The PDK used here is ASAP7 with modified .lib files: the timing, capacitance and power values were changed, while the .lef, .gds and wire RC files are unchanged. All results below are for the modified .lib, and differ from what the original PDK gives.

`src/rtl/pwm_ramp_pkg.sv`:
```
// rtl/pwm_ramp_pkg.sv - shared types and sizing helpers for the duty-ramp scheduler
package pwm_ramp_pkg;

  localparam int PKG_WIDTH_PERIOD = 16;
  localparam int PKG_WIDTH_DUTY   = 16;
  localparam int PKG_WIDTH_DIV    = 8;

  typedef enum logic {ST_IDLE, ST_UPDATE} ramp_state_e;

  function automatic int ch_idx_w(input int n);
    return (n <= 2) ? 1 : $clog2(n);
  endfunction

  typedef struct packed {
    logic [PKG_WIDTH_PERIOD-1:0] period;
    logic [PKG_WIDTH_PERIOD-1:0] shadow_period;
    logic [PKG_WIDTH_DUTY-1:0]   duty;
    logic [PKG_WIDTH_DUTY-1:0]   target;
    logic [PKG_WIDTH_DUTY-1:0]   step;
    logic [PKG_WIDTH_DIV-1:0]    div;
    logic [PKG_WIDTH_DIV-1:0]    div_cnt;
  } ch_ctx_t;

endpackage

```
`src/rtl/pwm_rr_arb.sv`:
```
// rtl/pwm_rr_arb.sv - round-robin pick of the first request at or after a pointer
module pwm_rr_arb #(
  parameter int N  = 4,
  parameter int IW = 2
) (
  input  logic [N-1:0]  req,
  input  logic [IW-1:0] ptr,
  output logic [N-1:0]  grant,
  output logic [IW-1:0] idx,
  output logic          any_req
);

  int            k;
  logic [IW-1:0] kk;
  logic          found;

  always_comb begin
    grant = '0;
    idx   = '0;
    found = 1'b0;
    k     = 0;
    kk    = '0;
    for (int i = 0; i < N; i++) begin
      k = int'(ptr) + i;
      if (k >= N) k = k - N;
      kk = IW'(k);
      if (!found && req[kk]) begin
        found     = 1'b1;
        grant[kk] = 1'b1;
        idx       = kk;
      end
    end
  end

  assign any_req = |req;

endmodule

```
`src/rtl/pwm_ramp_sched.sv`:
```
// rtl/pwm_ramp_sched.sv - per-channel duty ramp scheduler with a shared round-robin update engine
// Optional irq/irq_clr ports when PWM_RAMP_IRQ_EN is defined.
module pwm_ramp_sched
  import pwm_ramp_pkg::*;
#(
  parameter int N_CHANNELS   = 4,
  parameter int WIDTH_PERIOD = PKG_WIDTH_PERIOD,
  parameter int WIDTH_DUTY   = PKG_WIDTH_DUTY,
  parameter int WIDTH_DIV    = PKG_WIDTH_DIV
) (
  input  logic                               clk,
  input  logic                               reset_n,
  input  logic                               cfg_valid,
  output logic                               cfg_ready,
  input  logic [ch_idx_w(N_CHANNELS)-1:0]    cfg_ch,
  input  logic [WIDTH_PERIOD-1:0]            cfg_period,
  input  logic [WIDTH_DUTY-1:0]              cfg_target,
  input  logic [WIDTH_DUTY-1:0]              cfg_step,
  input  logic [WIDTH_DIV-1:0]               cfg_div,
  output logic                               cfg_err,
  input  logic [N_CHANNELS-1:0]              period_end,
  output logic [N_CHANNELS*WIDTH_PERIOD-1:0] period_flat,
  output logic [N_CHANNELS*WIDTH_DUTY-1:0]   duty_flat,
  output logic [N_CHANNELS-1:0]              ramp_busy,
  output logic [N_CHANNELS-1:0]              ramp_done
`ifdef PWM_RAMP_IRQ_EN
  ,
  output logic                               irq,
  input  logic                               irq_clr
`endif
);

  localparam int IW = ch_idx_w(N_CHANNELS);
  localparam logic [IW:0]          N_CH_L   = (IW+1)'(N_CHANNELS);
  localparam logic [IW-1:0]        LAST_CH  = IW'(N_CHANNELS - 1);
  localparam logic [IW-1:0]        IDX_ONE  = IW'(1);
  localparam logic [WIDTH_DIV-1:0] DIV_ONE  = WIDTH_DIV'(1);

  ramp_state_e state, state_n;
  ch_ctx_t     ctx [N_CHANNELS];

  logic [N_CHANNELS-1:0] pend, pend_n, grant_oh_q, arb_grant;
  logic [IW-1:0]         ptr, grant_q, arb_idx;
  logic                  arb_any;

  logic                  cfg_fire, cfg_bad, ch_ok;
  logic [WIDTH_DUTY-1:0] cur_duty;

  ch_ctx_t               cur;
  logic [WIDTH_DIV-1:0]  eff_div, upd_div_cnt;
  logic [WIDTH_DUTY:0]   up_sum;
  logic [WIDTH_DUTY-1:0] upd_duty;
  logic                  take_step, upd_done, done_set;

  pwm_rr_arb #(.N(N_CHANNELS), .IW(IW)) u_arb (
    .req     (pend),
    .ptr     (ptr),
    .grant   (arb_grant),
    .idx     (arb_idx),
    .any_req (arb_any)
  );

  always_ff @(posedge clk or negedge reset_n) begin
    if (!reset_n) state <= ST_IDLE;
    else          state <= state_n;
  end

  always_comb begin
    state_n = state;
    case (state)
      ST_IDLE:   if (arb_any) state_n = ST_UPDATE;
      ST_UPDATE: state_n = ST_IDLE;
      default:   state_n = ST_IDLE;
    endcase
  end

  assign cfg_ready = (state == ST_IDLE);
  assign cfg_fire  = cfg_valid && cfg_ready;
  assign ch_ok     = {1'b0, cfg_ch} < N_CH_L;
  assign cur_duty  = ctx[cfg_ch].duty;
  assign cfg_bad   = !ch_ok || (cfg_target > cfg_period) ||
                     ((cfg_step == '0) && (cfg_target != cur_duty));

  // A wrap arriving on the same edge as the service of that channel must survive.
  always_comb begin
    pend_n = pend;
    if (state == ST_UPDATE) pend_n = pend_n & ~grant_oh_q;
    pend_n = pend_n | period_end;
  end

  always_comb begin
    cur         = ctx[grant_q];
    eff_div     = (cur.div == '0) ? DIV_ONE : cur.div;
    take_step   = (cur.div_cnt <= DIV_ONE);
    upd_div_cnt = take_step ? eff_div : (cur.div_cnt - DIV_ONE);
    up_sum      = {1'b0, cur.duty} + {1'b0, cur.step};
    upd_duty    = cur.duty;
    if (take_step) begin
      if (cur.target > cur.duty)
        upd_duty = (up_sum > {1'b0, cur.target}) ? cur.target : up_sum[WIDTH_DUTY-1:0];
      else if (cur.duty > cur.target)
        upd_duty = ((cur.duty - cur.target) < cur.step) ? cur.target : (cur.duty - cur.step);
    end
    upd_done = take_step && (cur.duty != cur.target) && (upd_duty == cur.target);
    done_set = (state == ST_UPDATE) && upd_done;
  end

  always_ff @(posedge clk or negedge reset_n) begin
    if (!reset_n) begin
      for (int i = 0; i < N_CHANNELS; i++) ctx[i] <= '0;
      pend       <= '0;
      ptr        <= '0;
      grant_q    <= '0;
      grant_oh_q <= '0;
      ramp_busy  <= '0;
      ramp_done  <= '0;
      cfg_err    <= 1'b0;
    end else begin
      pend      <= pend_n;
      ramp_done <= '0;
      cfg_err   <= 1'b0;
      // The grant is frozen on entry to UPDATE so late wraps cannot redirect it.
      if (state == ST_IDLE) begin
        grant_q    <= arb_idx;
        grant_oh_q <= arb_grant;
      end
      if (cfg_fire) begin
        if (cfg_bad) begin
          cfg_err <= 1'b1;
        end else begin
          ctx[cfg_ch].target        <= cfg_target;
          ctx[cfg_ch].step          <= cfg_step;
          ctx[cfg_ch].div           <= cfg_div;
          ctx[cfg_ch].div_cnt       <= cfg_div;
          ctx[cfg_ch].shadow_period <= cfg_period;
          ramp_busy[cfg_ch]         <= (cfg_target != cur_duty);
        end
      end
      if (state == ST_UPDATE) begin
        ptr                   <= (grant_q == LAST_CH) ? '0 : (grant_q + IDX_ONE);
        ctx[grant_q].period   <= ctx[grant_q].shadow_period;
        ctx[grant_q].div_cnt  <= upd_div_cnt;
        ctx[grant_q].duty     <= upd_duty;
        if (upd_done) begin
          ramp_busy[grant_q] <= 1'b0;
          ramp_done[grant_q] <= 1'b1;
        end
      end
    end
  end

  always_comb begin
    period_flat = '0;
    duty_flat   = '0;
    for (int i = 0; i < N_CHANNELS; i++) begin
      period_flat[i*WIDTH_PERIOD +: WIDTH_PERIOD] = ctx[i].period;
      duty_flat[i*WIDTH_DUTY +: WIDTH_DUTY]       = ctx[i].duty;
    end
  end

`ifdef PWM_RAMP_IRQ_EN
  always_ff @(posedge clk or negedge reset_n) begin
    if (!reset_n)      irq <= 1'b0;
    else if (done_set) irq <= 1'b1;
    else if (irq_clr)  irq <= 1'b0;
  end
`endif

endmodule

```
`config.mk`:
```
export PLATFORM = asap7
export DESIGN_NAME = pwm_ramp_sched
export DESIGN_NICKNAME = d
export VERILOG_FILES = /design/src/rtl/pwm_ramp_pkg.sv /design/src/rtl/pwm_rr_arb.sv /design/src/rtl/pwm_ramp_sched.sv
export SDC_FILE = /design/constraint.sdc
export NUM_CORES = 1
export LEC_CHECK = 0
export ABC_AREA = 1
export BUFFER_PORTS_ARGS = -buffer_cell BUFx2_ASAP7_75t_R
export CAP_MARGIN = 20
export CORE_ASPECT_RATIO = 1.25
export CORE_MARGIN = 1
export CORE_UTILIZATION = 60
export CORNER = TC
export DETAILED_ROUTE_END_ITERATION = 12
export PLACE_DENSITY = 0.88
export SYNTH_ARGS = -nofsm -noshare
export SYNTH_HDL_FRONTEND = slang
export SYNTH_SLANG_ARGS = --single-unit
export TC_NLDM_LIB_FILES = /design/modified/asap7sc7p5t_AO_RVT_TT_nldm_211120.lib /design/modified/asap7sc7p5t_INVBUF_RVT_TT_nldm_220122.lib /design/modified/asap7sc7p5t_OA_RVT_TT_nldm_211120.lib /design/modified/asap7sc7p5t_SIMPLE_RVT_TT_nldm_211120.lib /design/modified/asap7sc7p5t_SEQ_RVT_TT_nldm_220123.lib
```
`constraint.sdc`:
```
# times in ps, capacitances in fF
create_clock -name clk -period 1340 [get_ports clk]
set_input_delay 67 -clock clk [delete_from_list [all_inputs] [get_ports clk]]
set_output_delay 67 -clock clk [all_outputs]
set_load 5 [all_outputs]
```
`asap7_excerpts/config.mk`:
```
# From asap7/config.mk (excerpt)
# The design's config.mk overrides what is set with ?=.
export DONT_USE_CELLS          = *x1p*_ASAP7* *xp*_ASAP7*
export DONT_USE_CELLS          += SDF* ICG*
export IO_PLACER_H             ?= M4
export IO_PLACER_V             ?= M5
export PLACE_DENSITY ?= 0.60
export MIN_ROUTING_LAYER       ?= M2
export MIN_CLK_ROUTING_LAYER   ?= M4
export MAX_ROUTING_LAYER       ?= M7
```
`asap7_excerpts/tech.lef`:
```
# From asap7/lef/asap7_tech_1x_201209.lef (excerpt)
LAYER M1
  TYPE ROUTING ;
  DIRECTION VERTICAL ;
  PITCH 0.036 ;
  WIDTH 0.018 ;
END M1
LAYER M2
  TYPE ROUTING ;
  DIRECTION HORIZONTAL ;
  WIDTH 0.018 ;
  PITCH 0.045 0.036 ;
END M2
LAYER M3
  TYPE ROUTING ;
  DIRECTION VERTICAL ;
  PITCH 0.036 ;
  WIDTH 0.018 ;
END M3
LAYER M4
  TYPE ROUTING ;
  DIRECTION HORIZONTAL ;
  PITCH 0.048 ;
  WIDTH 0.024 ;
END M4
LAYER M5
  TYPE ROUTING ;
  DIRECTION VERTICAL ;
  PITCH 0.048 ;
  WIDTH 0.024 ;
END M5
LAYER M6
  TYPE ROUTING ;
  DIRECTION HORIZONTAL ;
  PITCH 0.064 ;
  WIDTH 0.032 ;
END M6
LAYER M7
  TYPE ROUTING ;
  DIRECTION VERTICAL ;
  PITCH 0.064 ;
  WIDTH 0.032 ;
  TYPE ROUTING ;
  DIRECTION VERTICAL ;
END M7
# From asap7/lef/asap7sc7p5t_28_R_1x_220121a.lef (excerpt)
SITE asap7sc7p5t
  CLASS CORE ;
  SIZE 0.054 BY 0.270 ;
END asap7sc7p5t
```
`asap7_excerpts/setRC.tcl`:
```
# From asap7/setRC.tcl (excerpt)
# kohm/um and fF/um, for estimates until the routed wires are extracted.
set_layer_rc -layer M2 -resistance 4.62311E-02 -capacitance 1.84542E-01
set_layer_rc -layer M3 -resistance 3.63251E-02 -capacitance 1.53955E-01
set_layer_rc -layer M4 -resistance 2.03083E-02 -capacitance 1.89434E-01
set_layer_rc -layer M5 -resistance 1.93005E-02 -capacitance 1.71593E-01
set_layer_rc -layer M6 -resistance 1.18619E-02 -capacitance 1.76146E-01
set_layer_rc -layer M7 -resistance 1.25311E-02 -capacitance 1.47030E-01
set_wire_rc -signal -resistance 3.23151E-02 -capacitance 1.73323E-01
set_wire_rc -clock -resistance 5.13971E-02 -capacitance 1.44549E-01
```
`asap7_excerpts/modified/cells.lib`:
```
/* modified .lib: these are not the original PDK's values */
/* An excerpt, not the whole library; the values are the modified ones that the flow read. It holds,
   for a selection of cell families, the type with the most total area after synthesis. Some cells
   of the worst setup path after layout are included. Delay tables are given for some arcs of that
   path, cut to the rows and columns near its slews and loads. Where several tables fit an arc's
   edges, the slowest sets its delay; tables that set no delay on this path are left out. Further
   tables are examples, with their first few index points only. All files have the units and
   conditions of the first. Other cells, attributes and tables are omitted. */
/* /design/modified/asap7sc7p5t_AO_RVT_TT_nldm_211120.lib (modified) */
library (asap7sc7p5t_AO_RVT_TT_nldm_211120) {
  delay_model : table_lookup;
  capacitive_load_unit (1,ff);
  leakage_power_unit : "1pW";
  time_unit : "1ps";
  voltage_unit : "1V";
  nom_voltage : 0.7;
  lu_table_template (delay_template_7x7_x1) {
    variable_1 : input_net_transition;
    variable_2 : total_output_net_capacitance;
  }
  power_lut_template (power_template_7x7_x1) {
    variable_1 : input_transition_time;
    variable_2 : total_output_net_capacitance;
  }
  cell (AO21x1_ASAP7_75t_R) {
    area : 0.08748;
    leakage_power () {
      value : 78.8665;
    }
    pin (Y) {
      direction : output;
      function : "(A1 * A2) + (B)";
      timing () {
        related_pin : "A1";
        timing_sense : positive_unate;
        timing_type : combinational;
        cell_fall (delay_template_7x7_x1) {
          index_1 ("80, 160");
          index_2 ("0.72, 1.44, 2.88");
          values ( \
            "26.9463, 29.2977, 33.2088", \
            "34.5246, 37.0273, 41.0796" \
          );
        }
      }
      internal_power () {
        related_pin : "B";
        when : "(!A1 * !A2)";
        rise_power (power_template_7x7_x1) {
          index_1 ("5, 10, 20");
          index_2 ("0.72, 1.44, 2.88");
          values ( \
            "0.0919755, 0.0956647, 0.098685", \
            "0.0881899, 0.0916707, 0.094802", \
            "0.0844808, 0.0874143, 0.0913658" \
          );
        }
      }
    }
    pin (A1) {
      direction : input;
      capacitance : 0.578266;
    }
    pin (A2) {
      direction : input;
      capacitance : 0.592821;
    }
    pin (B) {
      direction : input;
      capacitance : 0.593566;
    }
  }
}
/* /design/modified/asap7sc7p5t_INVBUF_RVT_TT_nldm_220122.lib (modified) */
library (asap7sc7p5t_INVBUF_RVT_TT_nldm_211120) {
  lu_table_template (delay_template_7x7_x1) {
    variable_1 : input_net_transition;
    variable_2 : total_output_net_capacitance;
  }
  cell (BUFx2_ASAP7_75t_R) {
    area : 0.0729;
    leakage_power () {
      value : 118.691;
    }
    pin (Y) {
      direction : output;
      function : "A";
    }
    pin (A) {
      direction : input;
      capacitance : 0.598392;
    }
  }
  cell (BUFx3_ASAP7_75t_R) {
    area : 0.08748;
    pin (Y) {
      direction : output;
      function : "A";
      timing () {
        related_pin : "A";
        timing_sense : positive_unate;
        timing_type : combinational;
        cell_rise (delay_template_7x7_x1) {
          index_1 ("20, 40");
          index_2 ("46.08, 92.16");
          values ( \
            "54.0494, 94.8847", \
            "57.6034, 98.4592" \
          );
        }
      }
    }
    pin (A) {
      direction : input;
      capacitance : 0.705141;
    }
  }
  cell (INVx11_ASAP7_75t_R) {
    area : 0.18954;
    pin (Y) {
      direction : output;
      function : "!A";
      timing () {
        related_pin : "A";
        timing_sense : negative_unate;
        timing_type : combinational;
        cell_fall (delay_template_7x7_x1) {
          index_1 ("80, 160");
          index_2 ("11.52, 23.04, 46.08");
          values ( \
            "20.6723, 28.7572, 40.8217", \
            "26.8485, 38.1226, 54.6975" \
          );
        }
      }
    }
    pin (A) {
      direction : input;
      capacitance : 6.07952;
    }
  }
  cell (INVx1_ASAP7_75t_R) {
    area : 0.04374;
    leakage_power () {
      value : 49.624;
    }
    pin (Y) {
      direction : output;
      function : "!A";
    }
    pin (A) {
      direction : input;
      capacitance : 0.595131;
    }
  }
}
/* /design/modified/asap7sc7p5t_OA_RVT_TT_nldm_211120.lib (modified) */
library (asap7sc7p5t_OA_RVT_TT_nldm_211120) {
  lu_table_template (delay_template_7x7_x1) {
    variable_1 : input_net_transition;
    variable_2 : total_output_net_capacitance;
  }
  cell (OAI21x1_ASAP7_75t_R) {
    area : 0.11664;
    leakage_power () {
      value : 126.077;
    }
    pin (Y) {
      direction : output;
      function : "(!A1 * !A2) + (!B)";
    }
    pin (A1) {
      direction : input;
      capacitance : 0.901044;
    }
    pin (A2) {
      direction : input;
      capacitance : 0.771523;
    }
    pin (B) {
      direction : input;
      capacitance : 1.01306;
    }
  }
  cell (OAI22x1_ASAP7_75t_R) {
    area : 0.1458;
    pin (Y) {
      direction : output;
      function : "(!A1 * !A2) + (!B1 * !B2)";
      timing () {
        related_pin : "A1";
        timing_sense : negative_unate;
        timing_type : combinational;
        when : "(!A2 * B1 * !B2)";
        cell_rise (delay_template_7x7_x1) {
          index_1 ("40, 80");
          index_2 ("0.72, 1.44");
          values ( \
            "11.5148, 14.076", \
            "14.7467, 17.9766" \
          );
        }
      }
    }
    pin (A1) {
      direction : input;
      capacitance : 0.866919;
    }
    pin (A2) {
      direction : input;
      capacitance : 0.978642;
    }
    pin (B1) {
      direction : input;
      capacitance : 0.792786;
    }
    pin (B2) {
      direction : input;
      capacitance : 0.90865;
    }
  }
}
/* /design/modified/asap7sc7p5t_SIMPLE_RVT_TT_nldm_211120.lib (modified) */
library (asap7sc7p5t_SIMPLE_RVT_TT_nldm_211120) {
  lu_table_template (delay_template_7x7_x1) {
    variable_1 : input_net_transition;
    variable_2 : total_output_net_capacitance;
  }
  power_lut_template (power_template_7x7_x1) {
    variable_1 : input_transition_time;
    variable_2 : total_output_net_capacitance;
  }
  cell (AND2x2_ASAP7_75t_R) {
    area : 0.08748;
    leakage_power () {
      value : 160.271;
    }
    pin (Y) {
      direction : output;
      function : "(A * B)";
      timing () {
        related_pin : "A";
        timing_sense : positive_unate;
        timing_type : combinational;
        cell_rise (delay_template_7x7_x1) {
          index_1 ("5, 10, 20");
          index_2 ("1.44, 2.88");
          values ( \
            "21.3875, 25.3314", \
            "22.7207, 26.6527", \
            "25.2616, 29.1868" \
          );
        }
      }
    }
    pin (A) {
      direction : input;
      capacitance : 0.449493;
    }
    pin (B) {
      direction : input;
      capacitance : 0.489479;
    }
  }
  cell (FAx1_ASAP7_75t_R) {
    area : 0.20412;
    leakage_power () {
      value : 131.557;
    }
    pin (CON) {
      direction : output;
      function : "(!A * !B) + (!A * !CI) + (!B * !CI)";
      timing () {
        related_pin : "A";
        timing_sense : negative_unate;
        timing_type : combinational;
        cell_rise (delay_template_7x7_x1) {
          index_1 ("5, 10");
          index_2 ("0.72, 1.44");
          values ( \
            "18.4578, 23.8724", \
            "19.9953, 25.4615" \
          );
        }
      }
    }
    pin (SN) {
      direction : output;
      function : "(A * B * !CI) + (A * !B * CI) + (!A * B * CI) + (!A * !B * !CI)";
    }
    pin (A) {
      direction : input;
      capacitance : 2.13754;
    }
    pin (B) {
      direction : input;
      capacitance : 2.33615;
    }
    pin (CI) {
      direction : input;
      capacitance : 1.74852;
    }
  }
  cell (NAND2x1_ASAP7_75t_R) {
    area : 0.08748;
    leakage_power () {
      value : 60.2154;
    }
    pin (Y) {
      direction : output;
      function : "(!A) + (!B)";
      timing () {
        related_pin : "B";
        timing_sense : negative_unate;
        timing_type : combinational;
        cell_fall (delay_template_7x7_x1) {
          index_1 ("5, 10, 20");
          index_2 ("0.72, 1.44");
          values ( \
            "6.13096, 8.14018", \
            "7.65511, 9.65803", \
            "9.60285, 12.3223" \
          );
        }
      }
    }
    pin (A) {
      direction : input;
      capacitance : 1.17832;
    }
    pin (B) {
      direction : input;
      capacitance : 1.17849;
    }
  }
  cell (NOR2x1_ASAP7_75t_R) {
    area : 0.08748;
    leakage_power () {
      value : 65.6502;
    }
    pin (Y) {
      direction : output;
      function : "(!A * !B)";
      timing () {
        related_pin : "A";
        timing_sense : negative_unate;
        timing_type : combinational;
        cell_fall (delay_template_7x7_x1) {
          index_1 ("160, 320");
          index_2 ("2.88, 5.76, 11.52");
          values ( \
            "50.7518, 68.4152, 95.1967", \
            "68.9487, 92.9285, 128.961" \
          );
        }
      }
      internal_power () {
        related_pin : "B";
        rise_power (power_template_7x7_x1) {
          index_1 ("5, 10");
          index_2 ("0.72, 1.44, 2.88");
          values ( \
            "0.216677, 0.220923, 0.223975", \
            "0.209807, 0.216342, 0.218154" \
          );
        }
      }
    }
    pin (A) {
      direction : input;
      capacitance : 1.02139;
    }
    pin (B) {
      direction : input;
      capacitance : 1.03752;
    }
  }
  cell (OR3x1_ASAP7_75t_R) {
    area : 0.08748;
    leakage_power () {
      value : 94.835;
    }
    pin (Y) {
      direction : output;
      function : "(A) + (B) + (C)";
      timing () {
        related_pin : "A";
        timing_sense : positive_unate;
        timing_type : combinational;
        cell_rise (delay_template_7x7_x1) {
          index_1 ("10, 20, 40");
          index_2 ("0.72, 1.44");
          values ( \
            "13.782, 16.5921", \
            "16.427, 19.2439", \
            "19.9053, 22.7919" \
          );
        }
      }
    }
    pin (A) {
      direction : input;
      capacitance : 0.585594;
    }
    pin (B) {
      direction : input;
      capacitance : 0.547531;
    }
    pin (C) {
      direction : input;
      capacitance : 0.547815;
    }
  }
  cell (TIEHIx1_ASAP7_75t_R) {
    area : 0.04374;
    leakage_power () {
      value : 0.911906;
    }
    pin (H) {
      direction : output;
      function : "1";
    }
  }
  cell (XOR2x1_ASAP7_75t_R) {
    area : 0.17496;
    pin (Y) {
      direction : output;
      function : "(A * !B) + (!A * B)";
      timing () {
        related_pin : "A";
        timing_sense : positive_unate;
        timing_type : combinational;
        when : "!B";
        cell_rise (delay_template_7x7_x1) {
          index_1 ("40, 80, 160");
          index_2 ("1.44, 2.88");
          values ( \
            "26.8587, 32.1337", \
            "32.5667, 37.7721", \
            "40.3058, 45.5018" \
          );
        }
      }
    }
    pin (A) {
      direction : input;
      capacitance : 1.85318;
    }
    pin (B) {
      direction : input;
      capacitance : 1.85755;
    }
  }
  cell (XOR2x2_ASAP7_75t_R) {
    area : 0.16038;
    leakage_power () {
      value : 198.615;
    }
    pin (Y) {
      direction : output;
      function : "(A * !B) + (!A * B)";
    }
    pin (A) {
      direction : input;
      capacitance : 1.12342;
    }
    pin (B) {
      direction : input;
      capacitance : 1.18588;
    }
  }
}
/* /design/modified/asap7sc7p5t_SEQ_RVT_TT_nldm_220123.lib (modified) */
library (asap7sc7p5t_SEQ_RVT_TT_nldm_220123) {
  lu_table_template (delay_template_7x7) {
    variable_1 : input_net_transition;
    variable_2 : total_output_net_capacitance;
  }
  power_lut_template (passive_power_template_7x1) {
    variable_1 : input_transition_time;
  }
  cell (DFFASRHQNx1_ASAP7_75t_R) {
    area : 0.37908;
    leakage_power () {
      value : 201.988;
    }
    pin (QN) {
      direction : output;
      function : "IQN";
      timing () {
        related_pin : "CLK";
        timing_sense : non_unate;
        timing_type : rising_edge;
        cell_rise (delay_template_7x7) {
          index_1 ("5, 10, 20");
          index_2 ("1.44, 2.88");
          values ( \
            "57.6021, 66.3016", \
            "59.3595, 68.065", \
            "62.7997, 71.4958" \
          );
        }
      }
    }
    pin (CLK) {
      direction : input;
      capacitance : 0.384206;
      internal_power () {
        when : "(!D * !RESETN * !SETN * !QN)";
        rise_power (passive_power_template_7x1) {
          index_1 ("5, 10");
          values ( \
            "0.333767, 0.330135" \
          );
        }
      }
    }
    pin (D) {
      direction : input;
      capacitance : 0.466194;
    }
    pin (RESETN) {
      direction : input;
      capacitance : 0.614026;
    }
    pin (SETN) {
      direction : input;
      capacitance : 0.895944;
    }
    ff (IQN,IQNN) {
      clear : "!SETN";
      clocked_on : "CLK";
      next_state : "!D";
      preset : "!RESETN";
    }
  }
}
```
The following results are with the modified .lib, not the original.
* The excerpt's cells in the synthesized netlist
** Cells by type
- DFFASRHQNx1 :: number 406, total area 153.906 um^2
- NOR2x1 :: number 660, total area 57.737 um^2
- AO21x1 :: number 441, total area 38.579 um^2
- OAI21x1 :: number 292, total area 34.059 um^2
- INVx1 :: number 505, total area 22.089 um^2
- BUFx2 :: number 250, total area 18.225 um^2
- NAND2x1 :: number 120, total area 10.498 um^2
- XOR2x2 :: number 46, total area 7.377 um^2
- OAI22x1 :: number 30, total area 4.374 um^2
- AND2x2 :: number 44, total area 3.849 um^2
- OR3x1 :: number 18, total area 1.575 um^2
- FAx1 :: number 6, total area 1.225 um^2
- BUFx3 :: number 13, total area 1.137 um^2
- XOR2x1 :: number 2, total area 0.350 um^2
- INVx11 :: number 1, total area 0.190 um^2
- TIEHIx1 :: number 1, total area 0.044 um^2
- types not in the excerpt (29) :: number 530, total area 67.797 um^2
- total :: number 3365, total area 423.010 um^2

* Worst setup path after layout, arc by arc
Loads are pin plus wire capacitance. Wire resistance can move a delay away from a plain table lookup.
** Start of the path
- Path type :: register to register
- Launch clock arrival :: 62.1 ps
** Arcs
- DFFASRHQNx1 :: arc CLK -> QN, edge in and out rise -> rise, input wire delay 0.0 ps, input slew 15.9 ps, load capacitance 1.46 fF, cell delay 61.5 ps, arrival at the output 123.6 ps
- BUFx3 :: arc A -> Y, edge in and out rise -> rise, input wire delay 0.0 ps, input slew 26.9 ps, load capacitance 50.01 fF, cell delay 38.4 ps, arrival at the output 162.1 ps
- INVx11 :: arc A -> Y, edge in and out rise -> fall, input wire delay 37.5 ps, input slew 157.1 ps, load capacitance 37.28 fF, cell delay 41.7 ps, arrival at the output 241.4 ps
- NOR2x2 :: arc B -> Y, edge in and out fall -> rise, input wire delay 17.7 ps, input slew 87.8 ps, load capacitance 36.79 fF, cell delay 101.0 ps, arrival at the output 360.1 ps
- INVx2 :: arc A -> Y, edge in and out rise -> fall, input wire delay 4.1 ps, input slew 178.9 ps, load capacitance 8.98 fF, cell delay 55.9 ps, arrival at the output 420.1 ps
- OAI22x1 :: arc A1 -> Y, edge in and out fall -> rise, input wire delay 0.7 ps, input slew 74.2 ps, load capacitance 0.64 fF, cell delay 13.9 ps, arrival at the output 434.8 ps
- AO21x1 :: arc B -> Y, edge in and out rise -> rise, input wire delay 0.0 ps, input slew 20.4 ps, load capacitance 1.84 fF, cell delay 16.7 ps, arrival at the output 451.5 ps
- AO21x1 :: arc B -> Y, edge in and out rise -> rise, input wire delay 0.2 ps, input slew 16.1 ps, load capacitance 7.82 fF, cell delay 32.4 ps, arrival at the output 484.0 ps
- XNOR2x2 :: arc A -> Y, edge in and out rise -> fall, input wire delay 1.4 ps, input slew 55.4 ps, load capacitance 4.94 fF, cell delay 47.9 ps, arrival at the output 533.4 ps
- INVx1 :: arc A -> Y, edge in and out fall -> rise, input wire delay 0.4 ps, input slew 22.9 ps, load capacitance 3.13 fF, cell delay 23.3 ps, arrival at the output 557.1 ps
- OR3x1 :: arc A -> Y, edge in and out rise -> rise, input wire delay 0.1 ps, input slew 32.9 ps, load capacitance 1.22 fF, cell delay 20.6 ps, arrival at the output 577.8 ps
- NAND2x1 :: arc B -> Y, edge in and out rise -> fall, input wire delay 0.1 ps, input slew 13.6 ps, load capacitance 0.64 fF, cell delay 8.1 ps, arrival at the output 586.0 ps
- AO21x1 :: arc B -> Y, edge in and out fall -> fall, input wire delay 0.0 ps, input slew 8.6 ps, load capacitance 21.31 fF, cell delay 61.6 ps, arrival at the output 647.7 ps
- INVx1 :: arc A -> Y, edge in and out fall -> rise, input wire delay 6.5 ps, input slew 117.1 ps, load capacitance 16.10 fF, cell delay 108.9 ps, arrival at the output 763.1 ps
- NOR2x1 :: arc A -> Y, edge in and out rise -> fall, input wire delay 0.5 ps, input slew 165.7 ps, load capacitance 6.72 fF, cell delay 73.4 ps, arrival at the output 837.0 ps
- AO21x1 :: arc A1 -> Y, edge in and out fall -> fall, input wire delay 0.9 ps, input slew 84.4 ps, load capacitance 1.52 fF, cell delay 29.9 ps, arrival at the output 867.8 ps
- AOI21x1 :: arc B -> Y, edge in and out fall -> rise, input wire delay 0.2 ps, input slew 13.8 ps, load capacitance 1.17 fF, cell delay 10.6 ps, arrival at the output 878.6 ps
- OAI21x1 :: arc B -> Y, edge in and out rise -> fall, input wire delay 0.1 ps, input slew 13.0 ps, load capacitance 1.20 fF, cell delay 8.1 ps, arrival at the output 886.8 ps
- OAI21x1 :: arc B -> Y, edge in and out fall -> rise, input wire delay 0.1 ps, input slew 9.9 ps, load capacitance 3.87 fF, cell delay 9.3 ps, arrival at the output 896.2 ps
- XOR2x1 :: arc A -> Y, edge in and out rise -> rise, input wire delay 0.2 ps, input slew 41.7 ps, load capacitance 1.89 fF, cell delay 28.6 ps, arrival at the output 925.1 ps
- AOI211x1 :: arc B -> Y, edge in and out rise -> fall, input wire delay 0.5 ps, input slew 26.9 ps, load capacitance 3.74 fF, cell delay 18.2 ps, arrival at the output 943.7 ps
- NAND3x2 :: arc C -> Y, edge in and out fall -> rise, input wire delay 1.0 ps, input slew 42.7 ps, load capacitance 10.22 fF, cell delay 42.4 ps, arrival at the output 987.1 ps
- OA31x2 :: arc A2 -> Y, edge in and out rise -> rise, input wire delay 3.4 ps, input slew 61.1 ps, load capacitance 0.63 fF, cell delay 26.3 ps, arrival at the output 1016.8 ps
** At the end point
- Arrival :: 1016.9 ps
- Data required time :: 1381.2 ps
- Path slack :: 364.3 ps

The following results are with the modified .lib, not the original.
==> results.txt <==
Status: complete, no violations
Total track usage: 0.147
Worst r2r src: grant_q[0]
Crit. End Element: flip-flop
Share of cells above drive strength 1: 0.126
Worst R2R End: ramp_busy[3]
Hold Slack: 7.82 ps
Unrepaired setup endpoints after global routing: false
Routability cong.: 0.662
Slew Viols, Final: 0
Postcts setup bufs: 0
Final WL: 10200 um
Pin count of the biggest net entering global routing: 176
Worst Tran Pin Value: 254 ps
Initial drt markers: 805
Die height: 31.7 um
Post-detail-place hpwl: 7630 um
Vias in the first global route: 27645
Final #Nets: 3800
First-pass GRT wire length: 15300 um
M4 routed WL: 1610 um
Antenna Cells: 0
Syn Inst Count: 3365
Avg WL per Cell: 2.58 um
Routed wl M3: 5300 um
HP Class: in2async
Final design utilization: 0.644
Worst Path Max Fanout: 40
Detailed Routing Iterations Pass 1: 4
Root Driver: BUFx8
WP data required: 1381 ps
R2r worst-path depth: 22
R2r setup slk: 364 ps
Fmax: 1020 MHz
Post-route DRC: 0
Yosys Warn Count: 1
Routed Antenna Nets: 0
Port buffer count: 202
Via count: 30931
Worst-Skew Late Latency: 66 ps
Post-synthesis cell type count: 45
Netlist Area Pre-Place: 423 um^2
DIE AREA: 816 um^2
Clk sinks: 406
Crit path capture: ramp_busy[3]
Fraction of registers with async set/reset: 1.00
Final Hold Viols: 0
H-tree levels: 1
Seq/Total Area, Yosys: 0.364
Vias per cell: 7.81
Initial core utilization: 0.606
Top_reg_cell synth: DFFASRHQNx1
Fin crit period: 976 ps
Area growth from synthesis to layout: 6.17%
Grt ovf: 0
Critical Path AT: 1017 ps
Die Width: 25.7 um
Crit path launch: grant_q[0]
Worst-path clk slew: 16 ps
Startpoint types: flip-flop
Final setup TNS: 0 ps
Clock buffer depth: 3
FF+latch count, synth: 406
Final period util: 0.728
Final setup fails: 0
CTS tree: built
Setup CP Type: reg2reg
Total CTS buffers: 19
Maxcap violations: 0
Core Region: 698 um^2
Avg Inst Size Synth: 0.126 um^2
Rel. slew slack: 0.205
M2 WL: 2900 um
Ports: 203
Post-CTS sizing: 0
Clock skew: 8.89 ps
FP Rows: 109
sequential cells by signal, summed over array words and instances (netlist names):
name / flops
ctx: 256
duty_flat: 64
period_flat: 64
grant_oh_q: 4
pend: 4
ramp_busy: 4
ramp_done: 4
grant_q: 2
ptr: 2
cfg_err: 1
state: 1
synth_stat cells (10+ instances only):
library cell / number / area share
DFFASRHQNx1: 406 / 0.36
OR2x2: 10 / 0.0021
BUFx3: 13 / 0.0027
AO21x1: 441 / 0.091
AOI211x1: 18 / 0.0074
INVx2: 18 / 0.0025
OA21x2: 36 / 0.0087
AOI22x1: 50 / 0.017
NOR2x1: 660 / 0.14
NOR2x2: 13 / 0.0045
AND2x2: 44 / 0.0091
AND3x1: 17 / 0.0035
NAND2x1: 120 / 0.025
XOR2x2: 46 / 0.017
BUFx2: 250 / 0.043
OAI21x1: 292 / 0.081
AO22x1: 33 / 0.010
INVx1: 505 / 0.052
OR3x1: 18 / 0.0037
AO221x1: 66 / 0.023
OAI22x1: 30 / 0.010
AOI21x1: 170 / 0.047
what timing repair did:
item	CTS	global route
setup endpoints to repair	0	0
hold buffers	0	1
hold endpoints to repair	0	4
worst max-delay path: stages (launching register included):
cell	delay [ps]
DFFASRHQNx1	62
BUFx3	38
INVx11	42
NOR2x2	101
INVx2	56
OAI22x1	14
AO21x1	17
AO21x1	32
XNOR2x2	48
INVx1	23
OR3x1	21
NAND2x1	8
AO21x1	62
INVx1	109
NOR2x1	73
AO21x1	30
AOI21x1	11
OAI21x1	8
OAI21x1	9
XOR2x1	29
AOI211x1	18
NAND3x2	42
OA31x2	26
layout make-up:
| cell class | count | area [um^2] |
|---|---|---|
| inverter | 534 | 24.3 |
| clock buffer | 24 | 6.88 |
| clock inverter | 9 | 1.36 |
| multi-input combinational | 2135 | 221 |
| tap | 218 | 6.36 |
| sequential | 406 | 154 |
| fill | 3484 | 249 |
| timing repair buffer | 227 | 17.4 |
| tie | 406 | 17.8 |
metrics by stage:
| step | worst slack [ps] | area [um^2] | instances |
|---|---|---|---|
| floorplan | 715 | 441 | 3770 |
| global placement | 423 | 440 | 3924 |
| detailed placement | 413 | 440 | 3924 |
| CTS | 407 | 449 | 3957 |
| global route | 359 | 449 | 3959 |
| finish | 364 | 449 | 3959 |
cell families after synthesis:
group	count (synthesis)	synth area share
AO/OA/AOI/OAI	1147	0.299
XOR/XNOR	57	0.0217
adder cells (fa/ha/maj)	10	0.00414
buffers and inverters	823	0.113
flip-flops	406	0.364
other	1	0.000103
AND/OR/NAND/NOR	921	0.198
cell usage in the layout (no fill, tap or decap), types with 21 or more instances in the layout:
cell type,instances
NOR2x1,660
AO221x1,66
AND2x2,44
OAI21x1,292
OAI22x1,30
AO21x1,441
NAND2x1,120
INVx2,23
OA21x2,36
BUFx2,202
INVx1,500
DFFASRHQNx1,406
BUFx3,21
AOI22x1,50
AOI21x1,170
AO22x1,33
XOR2x2,46
TIEHIx1,406
per-layer routing:
| metal | part of all wire | vias up | global-route usage |
|---|---|---|---|
| M1 | - | 11106 | - |
| M2 | 0.28 | 16843 | 0.315 |
| M3 | 0.52 | 2678 | 0.322 |
| M4 | 0.16 | 300 | 0.0437 |
| M5 | 0.040 | 4 | 0.0369 |
| M6 | 0 | 0 | 0 |
| M7 | 0 | - | 0 |
how the worst min path moves through the flow:
stage                       start       endpoint
detailed placement  grant_oh_q[1]  grant_oh_q[1]
CTS                 period_end[1]        pend[1]
floorplan                 reset_n        cfg_err
finish                    reset_n        ctx[10]
global placement    grant_oh_q[3]  grant_oh_q[3]
global route        period_end[0]        pend[0]
Power is not shown: default switching activity piles up to over one toggle a cycle in this logic, so the estimate is an artifact.
